$ cat src/rtl/heart_mon_pkg.sv
// Shared definitions for the heart count receiver/checker.
//
// Contents:
//   HEART_MAX - highest legal value on the 4-bit heart count bus
//   state_e   - monitor state encoding (visible on state_dbg)
//   step_e    - classification of one sample against the previous one
//
// Optional feature macro used by the monitor: HEART_MON_LED_EN.

package heart_mon_pkg;

    localparam int unsigned HEART_MAX = 7;

    typedef enum logic [1:0] {
        StIdle    = 2'd0,
        StAcquire = 2'd1,
        StLocked  = 2'd2,
        StLost    = 2'd3
    } state_e;

    typedef enum logic [2:0] {
        StepUp      = 3'd0,
        StepDown    = 3'd1,
        StepHold    = 3'd2,
        StepJump    = 3'd3,
        StepIllegal = 3'd4
    } step_e;

endpackage

$ cat src/rtl/heart_step_classify.sv
// Combinational classification of the current heart count sample against the
// previously accepted one. Arithmetic is modulo 8, so 7->0 is an up step and
// 0->7 is a down step.
//
// Ports:
//   cur  - raw 4-bit sample from the bus (values above HEART_MAX are illegal)
//   prev - last legal sample
//   step - resulting step class

module heart_step_classify
    import heart_mon_pkg::*;
(
    input  logic [3:0] cur,
    input  logic [2:0] prev,
    output step_e      step
);

    always_comb begin
        step = StepJump;
        if (cur > 4'(HEART_MAX)) begin
            step = StepIllegal;
        end else if (cur[2:0] == prev + 3'd1) begin
            step = StepUp;
        end else if (cur[2:0] == prev - 3'd1) begin
            step = StepDown;
        end else if (cur[2:0] == prev) begin
            step = StepHold;
        end
    end

endmodule

$ cat src/rtl/heart_beat_monitor.sv
// Receiver/checker for the 4-bit heart count bus, sampled on the 1 Hz tick.
// Tracks the 0..7 wrap-around sequence, infers its direction, declares lock
// after LOCK_CNT consistent steps, flags illegal values, jumps, stalls and
// reversals, and counts completed laps while locked.
//
// Optional feature: define HEART_MON_LED_EN to drive a registered active-low
// one-hot position decode on led_n. Without it led_n is tied to 8'hFF.
//
// Ports:
//   clk_1hz_in - 1 Hz sample clock
//   rst_n_in   - asynchronous, active-low reset
//   heart_cnt  - count under observation, legal values 0..7
//   dir_out    - tracked direction, 1 = incrementing
//   locked     - high while in the locked state
//   err_pulse  - one-cycle pulse on an illegal value or jump
//   rev_pulse  - one-cycle pulse on an accepted reversal while locked
//   lap_cnt    - laps completed while locked, wraps modulo 2^LAP_W
//   state_dbg  - current state encoding
//   led_n      - active-low one-hot position LEDs

module heart_beat_monitor
    import heart_mon_pkg::*;
#(
    parameter int unsigned LOCK_CNT  = 3,
    parameter int unsigned ERR_MAX   = 2,
    parameter int unsigned STALL_MAX = 4,
    parameter int unsigned LAP_W     = 8
) (
    input  logic             clk_1hz_in,
    input  logic             rst_n_in,
    input  logic [3:0]       heart_cnt,
    output logic             dir_out,
    output logic             locked,
    output logic             err_pulse,
    output logic             rev_pulse,
    output logic [LAP_W-1:0] lap_cnt,
    output logic [1:0]       state_dbg,
    output logic [7:0]       led_n
);

    localparam logic [3:0] LOCK_LIM  = 4'(LOCK_CNT);
    localparam logic [3:0] ERR_LIM   = 4'(ERR_MAX);
    localparam logic [3:0] STALL_LIM = 4'(STALL_MAX);
    localparam logic [LAP_W-1:0] LAP_ONE = {{(LAP_W-1){1'b0}}, 1'b1};

    state_e     state;
    logic [2:0] prev;
    logic       cand_dir;
    logic [3:0] run_cnt;
    logic [3:0] err_cnt;
    logic [3:0] stall_cnt;

    step_e      step;
    logic       legal;
    logic       step_up;
    logic       wrap;
    logic [3:0] run_next;
    logic [3:0] err_next;
    logic [3:0] stall_next;

    heart_step_classify u_classify (
        .cur  (heart_cnt),
        .prev (prev),
        .step (step)
    );

    always_comb begin
        legal      = (step != StepIllegal);
        step_up    = (step == StepUp);
        // Only meaningful for up/down steps: crossing the 7/0 boundary.
        wrap       = (step == StepUp   && heart_cnt[2:0] == 3'd0) ||
                     (step == StepDown && heart_cnt[2:0] == 3'd7);
        // A step against the candidate direction starts a new run of length one.
        run_next   = (step_up == cand_dir) ? run_cnt + 4'd1 : 4'd1;
        err_next   = err_cnt + 4'd1;
        stall_next = stall_cnt + 4'd1;
    end

    assign state_dbg = state;

    always_ff @(posedge clk_1hz_in or negedge rst_n_in) begin
        if (!rst_n_in) begin
            state     <= StIdle;
            prev      <= 3'd0;
            cand_dir  <= 1'b0;
            dir_out   <= 1'b0;
            locked    <= 1'b0;
            err_pulse <= 1'b0;
            rev_pulse <= 1'b0;
            lap_cnt   <= '0;
            run_cnt   <= 4'd0;
            err_cnt   <= 4'd0;
            stall_cnt <= 4'd0;
        end else begin
            err_pulse <= 1'b0;
            rev_pulse <= 1'b0;
            if (legal) begin
                prev <= heart_cnt[2:0];
            end

            unique case (state)
                StIdle: begin
                    if (legal) begin
                        state   <= StAcquire;
                        run_cnt <= 4'd0;
                    end else begin
                        err_pulse <= 1'b1;
                    end
                end

                StAcquire: begin
                    unique case (step)
                        StepUp, StepDown: begin
                            cand_dir <= step_up;
                            run_cnt  <= run_next;
                            if (run_next == LOCK_LIM) begin
                                state     <= StLocked;
                                dir_out   <= step_up;
                                locked    <= 1'b1;
                                err_cnt   <= 4'd0;
                                stall_cnt <= 4'd0;
                            end
                        end
                        StepHold: begin
                        end
                        default: begin
                            err_pulse <= 1'b1;
                            run_cnt   <= 4'd0;
                        end
                    endcase
                end

                StLocked: begin
                    unique case (step)
                        StepUp, StepDown: begin
                            err_cnt   <= 4'd0;
                            stall_cnt <= 4'd0;
                            if (step_up == dir_out) begin
                                if (wrap) begin
                                    lap_cnt <= lap_cnt + LAP_ONE;
                                end
                            end else begin
                                // Reversal wins over a simultaneous wrap.
                                dir_out   <= step_up;
                                cand_dir  <= step_up;
                                rev_pulse <= 1'b1;
                            end
                        end
                        StepHold: begin
                            stall_cnt <= stall_next;
                            if (stall_next == STALL_LIM) begin
                                state  <= StLost;
                                locked <= 1'b0;
                            end
                        end
                        default: begin
                            err_pulse <= 1'b1;
                            err_cnt   <= err_next;
                            if (err_next == ERR_LIM) begin
                                state  <= StLost;
                                locked <= 1'b0;
                            end
                        end
                    endcase
                end

                StLost: begin
                    // One-cycle pause; this sample only refreshes prev.
                    state     <= StAcquire;
                    run_cnt   <= 4'd0;
                    err_cnt   <= 4'd0;
                    stall_cnt <= 4'd0;
                end

                default: begin
                    state <= StIdle;
                end
            endcase
        end
    end

`ifdef HEART_MON_LED_EN
    always_ff @(posedge clk_1hz_in or negedge rst_n_in) begin
        if (!rst_n_in) begin
            led_n <= 8'hFF;
        end else if (legal) begin
            led_n <= ~(8'b1 << heart_cnt[2:0]);
        end
    end
`else
    assign led_n = 8'hFF;
`endif

endmodule

$ cat config.mk
export PLATFORM = ihp-sg13g2
export DESIGN_NAME = heart_beat_monitor
export DESIGN_NICKNAME = d
export VERILOG_FILES = /design/src/rtl/heart_mon_pkg.sv /design/src/rtl/heart_step_classify.sv /design/src/rtl/heart_beat_monitor.sv
export SDC_FILE = /design/constraint.sdc
export NUM_CORES = 1
export LEC_CHECK = 0
export BUFFER_PORTS_ARGS = -buffer_cell sg13g2_buf_2
export CAP_MARGIN = 20
export CORE_UTILIZATION = 62
export DETAILED_ROUTE_END_ITERATION = 8
export PLACE_DENSITY = 0.87
export SYNTH_ARGS = -nofsm -noshare
export SYNTH_HDL_FRONTEND = slang
export SYNTH_SLANG_ARGS = --single-unit
$ cat constraint.sdc
create_clock -name clk_1hz_in -period 4 [get_ports clk_1hz_in]
set_input_delay 0 -clock clk_1hz_in [delete_from_list [all_inputs] [get_ports clk_1hz_in]]
set_output_delay 0 -clock clk_1hz_in [all_outputs]
set_load 0.02 [all_outputs]
==> results of run 1 <==
cells by family after synthesis:
logic type,share of synthesized area [%]
buffers and inverters,4.60
xor gates and xnor gates,6.85
DFF,43.3
AOI/OAI and AO/OA,12.5
and+or+nand+nor,27.1
other,0.214
muxes,5.40
critical path, delay by kind of cell:
kind | cells | cell delay (ns)
muxes | 2 | 0.45
xor gates and xnor gates | 1 | 0.18
AOI/OAI and AO/OA | 2 | 0.28
and+or+nand+nor | 1 | 0.24
buffers and inverters | 3 | 0.67
cell usage after synthesis:
library cell	n	area [um2]
a21o_1	3	38.1
a21oi_1	9	81.6
a221oi_1	3	43.5
a22oi_1	4	43.4
and2_1	1	9.07
and3_1	1	12.7
and3_2	1	12.7
and4_1	1	14.5
buf_1	12	87.1
buf_4	1	14.5
dfrbpq_1	30	1470
inv_1	10	54.4
mux2_1	9	163
mux2_2	1	20.0
nand2_1	31	225
nand2b_1	13	118
nand3_1	15	136
nand3b_1	3	38.1
nand4_1	4	43.5
nor2_1	11	79.8
nor2b_1	5	45.4
nor2b_2	2	25.4
nor3_1	4	36.3
nor3_2	1	16.3
nor4_1	5	54.4
o21ai_1	24	218
or2_1	3	27.2
or3_1	2	25.4
tiehi	1	7.26
xnor2_1	12	174
xor2_1	4	58.1
final timing paths:
kind,from,to,slack [ns],depth (start not counted)
hold reg to reg,lap_cnt[6],lap_cnt[6],0.29,1
min in group asynchronous,rst_n_in,lap_cnt[3],0.19,2
setup reg to reg,prev[2],stall_cnt[0],2.27,7
hold / removal,heart_cnt[3],err_cnt[1],0.10,4
max in group asynchronous,rst_n_in,stall_cnt[0],3.51,3
setup / recovery,heart_cnt[2],stall_cnt[0],2.26,9
placed cells by master, fill, tap and decap left out, drive strengths merged:
master,n
nand4,4
dlygate4sd3,3
inv,12
and2,1
or2,3
a22oi,4
buf,37
nand2b,13
nand3b,3
a221oi,3
and3,2
mux2,10
nand2,31
dfrbpq,30
nor2b,7
nand3,15
tiehi,8
or3,2
and4,1
xor2,4
nor4,5
a21o,3
nor3,5
o21ai,24
nor2,11
xnor2,12
a21oi,9
report_power, final:
part / total, mW / internal, mW / switching [mW]
combinational: 0.129 / 0.0543 / 0.0751
sequential: 0.465 / 0.443 / 0.0215
clock: 0.153 / 0.0835 / 0.0699
area by class of cell:
class	count	area (um2)
Clock buffer	9	131
Timing Repair Buffer	31	287
Multi-Input combinational cell	172	1760
Sequential cell	30	1470
Tie cell	8	58.1
Clock inverter	2	10.9
Inverter	10	54.4
Fill cell	264	1500
per-layer routing:
layer   wire length, um  track usage (%)  vias to the layer above
Metal1                -                -                      863
Metal2             3230             20.3                      731
Metal3             2390             10.9                       42
Metal4              181                0                        0
Metal5                0                0                        -
state kept, by name, summed over array words and instances, names as in the netlist:
signal     cells
prev           3
run_cnt        4
stall_cnt      4
err_cnt        4
lap_cnt        8
rev_pulse      1
err_pulse      1
locked         1
cand_dir       1
state_dbg      2
dir_out        1
metrics by stage:
| step | utilization (%) | std cells | setup WS [ns] | instance area [um2] | hold slack [ns] |
|---|---|---|---|---|---|
| 2_1_floorplan | - | 233 | 2.63 | 3440 | 0.0970 |
| 3_3_place_gp | 67.9 | 248 | 2.38 | 3580 | 0.225 |
| 3_5_place_dp | 67.9 | 248 | 2.28 | 3580 | 0.228 |
| 4_1_cts | 71.2 | 261 | 2.27 | 3750 | 0.00254 |
| 5_1_grt | 71.5 | 262 | 2.13 | 3770 | 0.122 |
| 6_report | 71.5 | 262 | 2.26 | 3770 | 0.104 |
==> summary.txt, run 1 <==
Critical path
  – Critical path cell sequence: dlygate4sd3_1 -> buf_2 -> xnor2_1 -> mux2_1 -> a22oi_1 -> buf_1 -> mux2_2 -> nor3_2 -> o21ai_1
  – Critical path arrival: between 1.5 and 2 ns
  – Crit Path Category: primary input to register
  – Worst Path Max Fanout: 8
  – Worst setup EP type: register
  – Highest cell delay on the worst timing path: around 0.36 ns
  – Worst path required time: 4.08 ns
  – Crit-path slowest cell: dlygate4sd3_1
  – Startpoint types: primary input

Timing
  – Slew margin rel.: 80.5%
  – Pins over their fanout limit: 0
  – Fin. max-slew vios: 0
  – RSZ-0062 raised after global routing: no
  – Final setup vio count: 0
  – Final Cycle Share: 43.4%
  – Setup TNS: 0 ns
  – Slew at the pin with the worst max-slew slack: 0.489 ns
  – Fmax: 0.576 GHz
  – Hold Fails Final Rpt: 0
  – Layout Skew: 0.00439 ns
  – Final min period: 1.74 ns

Detailed routing
  – Via count: 1,636
  – Vias per cell: about 6.2
  – Routed WL per cell: 22.1 um
  – Final WL: roughly 5.8 mm
  – Drt first-iter violations: between 150 and 200
  – DRC viols: 0
  – Antenna Violating Nets Remaining: 0
  – Initial DRT Pass Iterations: 4

Clock tree
  – Clock Latency Late Sink: 0.22 ns
  – TritonCTS Buffers: 9
  – Worst-case clock buffer depth: 2
  – CTS tree: built
  – Clk pin slew, worst setup/hold paths: 0.04 ns
  – CTS H-Tree Depth: 3
  – Cts hold-fix bufs: 2
  – Clk root buf: buf_4
  – CTS sink cnt: 30
  – Post-CTS Setup Bufs: 0
  – CTS resizes: 0

Global routing
  – Global Route Usage Sum: 7.46%
  – Grt ovf: 0
  – Global-route wire length before repair: 10.0 mm
  – Largest net degree at the start of global routing: 9
  – Vias in the first global route: 1,658
  – Initial antenna violation count: 0

Floorplan
  – Initial Util: around 64%
  – Die H: ~110 um
  – Total core area: approximately 5300 um2
  – Site Rows: 19
  – Die X: 109 um
  – IO Count: 28
  – Tap Count: 0
  – Die Area: 11,900 um2

Placement
  – Routability Congestion: 0.468
  – DP HPWL: approximately 4.4 mm
  – Port buffer count: 19

Hold path
  – Hold crit path type: primary input to register

Layout
  – Share of layout cells above drive strength 1: about an eighth
  – Ant. Diodes: 0
  – Area added between synthesis and finish: 11.1%
  – Layout Nets: 268

Yosys
  – Seq/Total Area, Yosys: 43.3%
  – Yosys reg bits: 30
  – Synthesized area: around 3400 um2
  – Synthesis Warnings: 1
  – Cells after Synth: 226
  – Post-synth cell types: 31
  – Mean post-synth cell area: 15.0 um2

Outcome
  – Status: complete, no violations

Run
  – Number of max-cap violations: 0

Pwr
  – PwrDens: 198 nW/um2
  – Static leakage: 111 nW
  – Overall Power: about 0.75 mW
  – Worst IR Drop VDD: 1.74 mV
(Power assumes the default switching activity.)
==> run 2, diff against run 1 <==
Settings changed: ABC_AREA set to 1, CORE_UTILIZATION 62 to 52, PLACE_DENSITY 0.87 to 0.78.
Clock period 4 ns to 1.5 ns, I/O delays scaled along.
==> run 2 against run 1 <==
Effect of this change:
- the flow now finishes with violations (setup timing)
- first-iteration DRC count is 56% lower
- register-to-register slack worse by 2.4 ns
- hold slack worse by 0.089 ns
- via count shrank 0.18%
==> summary.txt, run 2 <==
Global routing
  – Global Route Usage Sum: 6.47% (was 7.46%)
  – Largest net degree at the start of global routing: 9 (unchanged)
  – Grt ovf: 0 (unchanged)
  – Global-route wire length before repair: 9.06 mm (was 10.0 mm)
  – Initial antenna violation count: 0 (unchanged)
  – Vias in the first global route: 1,541 (was 1,658)

Floorplan
  – Total core area: 5910 um2 (was 5270 um2)
  – Initial Util: 54.5% (was 64.3%)
  – Die X: 114 um (was 109 um)
  – Site Rows: 20 (was 19)
  – IO Count: 28 (unchanged)
  – Die H: 114 um (was 109 um)
  – Tap Count: 0 (unchanged)
  – Die Area: 12,900 um2 (was 11,900 um2)

Critical path
  – Worst Path Max Fanout: 6 (was 8)
  – Crit Path Category: register to register (was primary input to register)
  – Critical path arrival: 1.69 ns (was 1.82 ns)
  – Startpoint types: register (was primary input)
  – Worst setup EP type: register (unchanged)
  – Worst path required time: 1.60 ns (was 4.08 ns)

Yosys
  – Post-synth top cells: 51 x nand2_1, 30 x dfrbpq_1, 25 x inv_1, 22 x nor2_1, 16 x nand3_1 (was 31 x nand2_1, 30 x dfrbpq_1, 24 x o21ai_1, 15 x nand3_1, 13 x nand2b_1)
  – Cells after Synth: 231 (was 226)
  – Yosys reg bits: 30 (unchanged)
  – Area contributors post-synth: dfrbpq_1 46%, nand2_1 11%, nor2_1 4.9% (was dfrbpq_1 43%, nand2_1 6.6%, o21ai_1 6.4%)
  – Synthesized area: 3230 um2 (was 3390 um2)
  – Synth Flop Type: dfrbpq_1 (unchanged)
  – Most common cell in the netlist: nand2_1 (unchanged)
  – Post-synth cell types: 24 (was 31)
  – Mean post-synth cell area: 14.0 um2 (was 15.0 um2)
  – Synthesis Warnings: 1 (unchanged)
  – Seq/Total Area, Yosys: 45.6% (was 43.3%)
  – Top cell type's share of synthesized area: 45.6% (was 43.3%)
  – Synth area leader: dfrbpq_1 (unchanged)

Clock tree
  – CTS tree: built (unchanged)
  – TritonCTS Buffers: 9 (unchanged)
  – Clk pin slew, worst setup/hold paths: 0.04 ns (about the same)
  – CTS H-Tree Depth: 3 (unchanged)
  – Clk root buf: buf_4 (unchanged)
  – Worst-case clock buffer depth: 2 (unchanged)
  – Clock Latency Late Sink: 0.22 ns (about the same)
  – CTS sink cnt: 30 (unchanged)

Pwr
  – Int Pwr: 1.79 mW (was 0.581 mW)
  – PwrDens: 635 nW/um2 (was 198 nW/um2)
  – Worst IR Drop VDD: 3.68 mV (was 1.74 mV)
  – Static leakage: 145 nW (was 111 nW)
  – Clock power share: 18.4% (was 20.5%)
  – Register share of total power: 52.8% (was 62.2%)
  – Combinational share of power: 28.8% (was 17.3%)
  – P_sw: 0.681 mW (was 0.166 mW)
  – Switching Fraction: 27.5% (was 22.3%)

Layout
  – Final Cell Area: 3900 um2 (was 3770 um2)
  – Layout Nets: 299 (was 268)
  – Max FFs per register: 8 (unchanged)
  – # fillers: 300 (was 264)
  – Ant. Diodes: 0 (unchanged)
  – Reg with most FFs: lap_cnt (unchanged)
  – Post-layout util: 65.9% (was 71.5%)
  – Most frequent cells in the layout: 46 x nand2_1, 31 x buf_1, 27 x dfrbpq_1 (was 31 x nand2_1, 30 x dfrbpq_1, 24 x o21ai_1)
  – Most common cell after layout, fill and taps aside: nand2_1 (unchanged)
  – Area added between synthesis and finish: 20.8% (was 11.1%)
  – Final non-filler cell total: 298 (was 262)
  – Share of layout cells above drive strength 1: 21.1% (was 12.6%)

Detailed routing
  – Drt first-iter violations: 74 (was 170)
  – Vias per cell: 5.48 (was 6.24)
  – Final WL: 5.56 mm (was 5.80 mm)
  – DRC viols: 0 (unchanged)
  – Routed WL per cell: 18.6 um (was 22.1 um)
  – Initial DRT Pass Iterations: 4 (unchanged)
  – Antenna Violating Nets Remaining: 0 (unchanged)
  – Via count: 1,633 (was 1,636)

Timing
  – Slew margin rel.: 89.8% (was 80.5%)
  – Hold Fails Final Rpt: 0 (unchanged)
  – Final setup vio count: 20 (was 0)
  – Slew at the pin with the worst max-slew slack: 0.256 ns (was 0.489 ns)
  – Fmax: between 0.6 and 0.7 GHz
  – Final min period: ~1.6 ns
  – Final Cycle Share: 106%
  – Setup TNS: -1.55 ns (was 0 ns)
  – RSZ-0062 raised after global routing: yes (was no)
  – Fin. max-slew vios: 0 (unchanged)
  – Pins over their fanout limit: 0 (unchanged)
  – Setup ws final: -0.0968 ns (was 2.26 ns)
  – Layout Skew: 0.00715 ns (was 0.00439 ns)

Placement
  – Placed Area: 3550 um2 (was 3580 um2)
  – DP HPWL: 4.20 mm (was 4.43 mm)
  – Post-Place Cells: 275 (was 248)
  – Pre-CTS setup slack: -0.0870 ns (was 2.28 ns)
  – Port buffer count: 19 (unchanged)
  – Routability Congestion: 0.473 (was 0.468)

Outcome
  – Failing checks: setup timing
  – Status: finished with violations (was complete, no violations)

Hold path
  – Hold crit path type: primary input to async pin (was primary input to register)

Run
  – Number of max-cap violations: 0 (unchanged)
run 2: changes by cell type in the layout (fill, tap and decap cells not counted), moves of 8 or more:
cell	change
mux2_1	-8
nor2_1	+10
nand2_2	+10
nand2_1	+15
buf_1	+22
inv_1	+14
o21ai_1	-10
run 2: cell type report:
| type | count | area (um2) | area share [%] |
|---|---|---|---|
| repair buffers | 55 | 486 | 12.5 |
| flip-flops and latches | 30 | 1480 | 37.9 |
| clock buffers | 14 | 167 | 4.29 |
| clock inverters | 2 | 10.9 | 0.279 |
| tie cells | 8 | 58.1 | 1.49 |
| inverters | 25 | 138 | 3.54 |
| multi-input cells | 164 | 1560 | 40.1 |
run 2: power groups by stage:
stage	sequential [mW]	clock, mW	combinational (mW)
after floorplan	1.35	0	0.417
after global placement	1.32	0	0.623
after detailed placement	1.32	0	0.636
after CTS	1.31	0.468	0.654
after global routing	1.32	0.507	0.793
final	1.31	0.455	0.711
run 2: final timing paths:
kind / from / end / slack [ns] / depth (start not counted)
worst max-delay path: prev[2] / locked / -0.1 / 15
worst min-delay path: rst_n_in / err_cnt[3] / 0.02 / 1
worst max register to register: prev[2] / locked / -0.1 / 15
worst min register to register: locked / locked / 0.29 / 2
max in group asynchronous: rst_n_in / lap_cnt[2] / 1.07 / 3
min in group clk_1hz_in: heart_cnt[3] / err_pulse / 0.03 / 3
run 2: critical path, stage by stage (launching register included):
cell and delay, ns:
dfrbpq_2 0.19, buf_1 0.07, xor2_1 0.10, nand2b_1 0.07, nor2b_2 0.10, nand2_2 0.05
nand3_1 0.12, buf_2 0.12, nand3_1 0.04, nand3_1 0.08, nor2b_1 0.08, nand3_1 0.10
nand2_2 0.08, buf_2 0.09, nand4_1 0.11, nand2_1 0.06
run 2: routing by layer:
layer	wire length (um)	vias up	share of wire [%]	GRT usage [%]
Metal1	-	880	-	-
Metal2	3080	708	55	17.4
Metal3	2280	45	41	9.48
Metal4	195	0	3.5	0
Metal5	0	-	0	0
run 2: cells by family (layout without fill, tap and decap cells):
logic type                Yosys count  in the layout  synth area share, %
AOI/OAI and AO/OA                  20             20                 5.79
and+or+nand+nor                   127            127                 32.7
xor gates and xnor gates           16             16                 7.20
muxes                               1              1                0.562
buffers and inverters              36             96                 7.93
other                               1              8                0.225
DFF                                30             30                 45.6
run 2: what timing repair did:
item                                    CTS  global route
gates resized for setup                  11            12
pin swaps                                 5             8
setup buffers                             3             5
endpoints found under the setup margin   20            25
gates cloned                              0             0
hold buffers                              0             0
run 2: metrics by stage:
step / hold slack (ns) / power [mW]
2_1_floorplan: 0.0970 / 1.76
3_3_place_gp: 0.224 / 1.94
3_5_place_dp: 0.229 / 1.95
4_1_cts: 0.0140 / 2.43
5_1_grt: 0.00110 / 2.62
6_report: 0.0154 / 2.47
==> run 3, diff against run 2 <==
Settings changed: CORE_UTILIZATION 52 to 45, GPL_ROUTABILITY_DRIVEN set to 0, HOLD_SLACK_MARGIN set to 0.12, PLACE_DENSITY 0.78 to 0.69.
==> run 3 against run 2 <==
Effect of this change:
- the run still ends with setup timing unresolved
- hold slack better by 0.18 ns
- clock power hardly changed
- final cell count is 2.7% higher
- sequential share of layout area is 1.4 points lower
==> summary.txt, run 3 (synthesis results as in run 2) <==
Clock tree
  – TritonCTS Buffers: 9 (unchanged)
  – Clk root buf: buf_4 (unchanged)
  – Worst-case clock buffer depth: 2 (unchanged)
  – Clk pin slew, worst setup/hold paths: 0.04 ns (about the same)
  – Clock Latency Late Sink: 0.22 ns (about the same)
  – CTS tree: built (unchanged)
  – CTS H-Tree Depth: 3 (unchanged)
  – CTS sink cnt: 30 (unchanged)

Layout
  – # fillers: 409 (was 300)
  – Area added between synthesis and finish: 25.4% (was 20.8%)
  – Share of layout cells above drive strength 1: 23.2% (was 21.1%)
  – Max FFs per register: 8 (unchanged)
  – Most frequent cells in the layout: 35 x nand2_1, 34 x buf_1, 27 x dfrbpq_1 (was 46 x nand2_1, 31 x buf_1, 27 x dfrbpq_1)
  – Ant. Diodes: 0 (unchanged)
  – Reg with most FFs: lap_cnt (unchanged)
  – Layout Nets: 307 (was 299)
  – Most common cell after layout, fill and taps aside: nand2_1 (unchanged)
  – Multi-input gate area: 1580 um2 (was 1560 um2)
  – Register area: 1480 um2 (unchanged)

Detailed routing
  – Vias per cell: 5.15 (was 5.48)
  – DRT Metal2 WL: 3.07 mm (was 3.08 mm)
  – Initial DRT Pass Iterations: 4 (unchanged)
  – Routed WL per cell: 17.9 um (was 18.6 um)
  – Routed length on Metal3: 2.31 mm (was 2.28 mm)
  – Final WL: 5.47 mm (was 5.56 mm)
  – DRC viols: 0 (unchanged)
  – Drt first-iter violations: 63 (was 74)
  – Antenna Violating Nets Remaining: 0 (unchanged)
  – Metal4 WL post-DR: 93 um (was 195 um)
  – Via count: 1,575 (was 1,633)

Critical path
  – Crit-path slowest cell: dfrbpq_2 (unchanged)
  – Critical path cell sequence: xnor2_1 -> nand2_1 -> nand2_1 -> nor2b_1 -> nand2_2 -> a21oi_2 -> nand2_2 -> buf_1 -> nor4_2 -> a21oi_1 -> or2_2 -> buf_4 -> buf_8 -> o21ai_1 (was buf_1 -> xor2_1 -> nand2b_1 -> nor2b_2 -> nand2_2 -> nand3_1 -> buf_2 -> nand3_1 -> nand3_1 -> nor2b_1 -> nand3_1 -> nand2_2 -> buf_2 -> nand4_1 -> nand2_1)
  – Highest cell delay on the worst timing path: 0.20 ns (was 0.19 ns)
  – Worst Path Max Fanout: 7 (was 6)
  – CP delay by family, top: simple AND/OR/NAND/NOR gates (unchanged)
  – Startpoint types: register (unchanged)
  – Crit Path Category: register to register (unchanged)
  – Worst setup EP type: register (unchanged)
  – Worst path bufs/invs: 3 (unchanged)
  – Critical path arrival: 1.72 ns (was 1.69 ns)
  – Worst path required time: 1.59 ns (was 1.60 ns)

Timing
  – RSZ-0062 raised after global routing: yes (unchanged)
  – Fin. max-slew vios: 0 (unchanged)
  – Pins over their fanout limit: 0 (unchanged)
  – Layout Skew: 0.00475 ns (was 0.00715 ns)
  – Final setup vio count: 20 (unchanged)
  – Setup ws final: -0.138 ns (was -0.0968 ns)
  – Slew at the pin with the worst max-slew slack: 0.262 ns (was 0.256 ns)
  – Final min period: 1.64 ns (was 1.60 ns)
  – Final Cycle Share: 109% (was 106%)
  – Fin Hold WS: 0.199 ns (was 0.0154 ns)
  – Hold Fails Final Rpt: 0 (unchanged)
  – Slew margin rel.: 89.6% (was 89.8%)
  – Fmax: 0.611 GHz (was 0.626 GHz)

Pwr
  – P_sw: 0.709 mW (was 0.681 mW)
  – Register share of total power: 51.4% (was 52.8%)
  – Int Pwr: 1.84 mW (was 1.79 mW)
  – Switching Fraction: 27.8% (was 27.5%)
  – Static leakage: 202 nW (was 145 nW)
  – Combinational share of power: 30.7% (was 28.8%)
  – Clock power share: 17.9% (was 18.4%)
  – Overall Power: 2.55 mW (was 2.47 mW)
  – Worst IR Drop VDD: 3.97 mV (was 3.68 mV)
  – PwrDens: 631 nW/um2 (was 635 nW/um2)

Floorplan
  – Die X: 120 um (was 114 um)
  – Site Rows: 22 (was 20)
  – Die H: 120 um (was 114 um)
  – Tap Count: 0 (unchanged)
  – Initial Util: 46.2% (was 54.5%)
  – IO Count: 28 (unchanged)
  – Total core area: 6990 um2 (was 5910 um2)
  – Die Area: 14,300 um2 (was 12,900 um2)

Global routing
  – Metal2 Usage GRT: 14.8% (was 17.4%)
  – Global Route Usage Sum: 5.69% (was 6.47%)
  – Vias in the first global route: 1,563 (was 1,541)
  – Initial antenna violation count: 0 (unchanged)
  – Largest net degree at the start of global routing: 9 (unchanged)
  – Global-route wire length before repair: 8.96 mm (was 9.06 mm)
  – Top Usage Layer GRT: Metal2 (unchanged)
  – Metal4 Usage GRT: 0% (unchanged)
  – Grt ovf: 0 (unchanged)
  – Metal3 Resource Use GR: 8.72% (was 9.48%)

Run
  – Number of max-cap violations: 0 (unchanged)

Placement
  – DP HPWL: 4.16 mm (was 4.20 mm)
  – Port buffer count: 19 (unchanged)

Hold path
  – Hold crit path type: primary input to register (was primary input to async pin)

Outcome
  – Status: finished with violations (unchanged)
  – Failing checks: setup timing (unchanged)
## run 3: metal layers
metal,vias up,part of all wire (%)
Metal1,900,-
Metal2,653,56
Metal3,22,42
Metal4,0,1.7
Metal5,-,0
## run 3: metrics by stage
step	utilization [%]	cell area [um2]	setup TNS (ns)	setup WS, ns	instances
2_1_floorplan	-	3290	-0.0565	-0.0141	238
3_3_place_gp	50.9	3550	-0.890	-0.107	274
3_5_place_dp	50.9	3550	-1.85	-0.161	274
4_1_cts	56.5	3950	-1.17	-0.0854	301
5_1_grt	57.9	4040	-5.80	-0.319	306
6_report	57.9	4040	-1.93	-0.138	306
## run 3: repair_timing
item | 4_1_cts | 5_1_grt
hold buffers | 5 | 0
resized for setup | 18 | 13
setup buffers | 6 | 5
pin swaps | 9 | 6
setup endpoints to repair | 20 | 25
endpoints found under the hold margin | 9 | 0
## run 3: path summary, 6_finish.rpt
check	start	endpoint	slack, ns	cells past startpoint
worst max-delay path	prev[2]	lap_cnt[7]	-0.14	14
worst min-delay path	heart_cnt[1]	lap_cnt[3]	0.20	6
worst max register to register	prev[2]	lap_cnt[7]	-0.14	14
worst min register to register	locked	locked	0.30	2
max in group asynchronous	rst_n_in	run_cnt[3]	0.70	4
min in group asynchronous	rst_n_in	stall_cnt[2]	0.39	2
## run 3: final cells by class
cell class              instances  area share [%]
multi-input cells             164            39.1
clock buffers                  14            4.13
repair buffers                 63            15.2
clock inverters                 2           0.269
flip-flops and latches         30            36.5
inverters                      25            3.41
tie cells                       8            1.44
## run 3: worst reg2reg max path: stages (launching register included)
cell      delay (ns)
dfrbpq_2        0.20
xnor2_1         0.13
nand2_1         0.06
nand2_1         0.05
nor2b_1         0.10
nand2_2         0.08
a21oi_2         0.10
nand2_2         0.10
buf_1           0.10
nor4_2          0.09
a21oi_1         0.07
or2_2           0.17
buf_4           0.09
buf_8           0.08
o21ai_1         0.09
## run 3: power by group through the flow
| stage | Sequential, mW | Combinational [mW] | Clock, mW |
|---|---|---|---|
| floorplan | 1.35 | 0.417 | 0 |
| global placement | 1.32 | 0.652 | 0 |
| detailed placement | 1.32 | 0.662 | 0 |
| CTS | 1.31 | 0.754 | 0.477 |
| global route | 1.32 | 0.869 | 0.518 |
| finish | 1.31 | 0.782 | 0.457 |
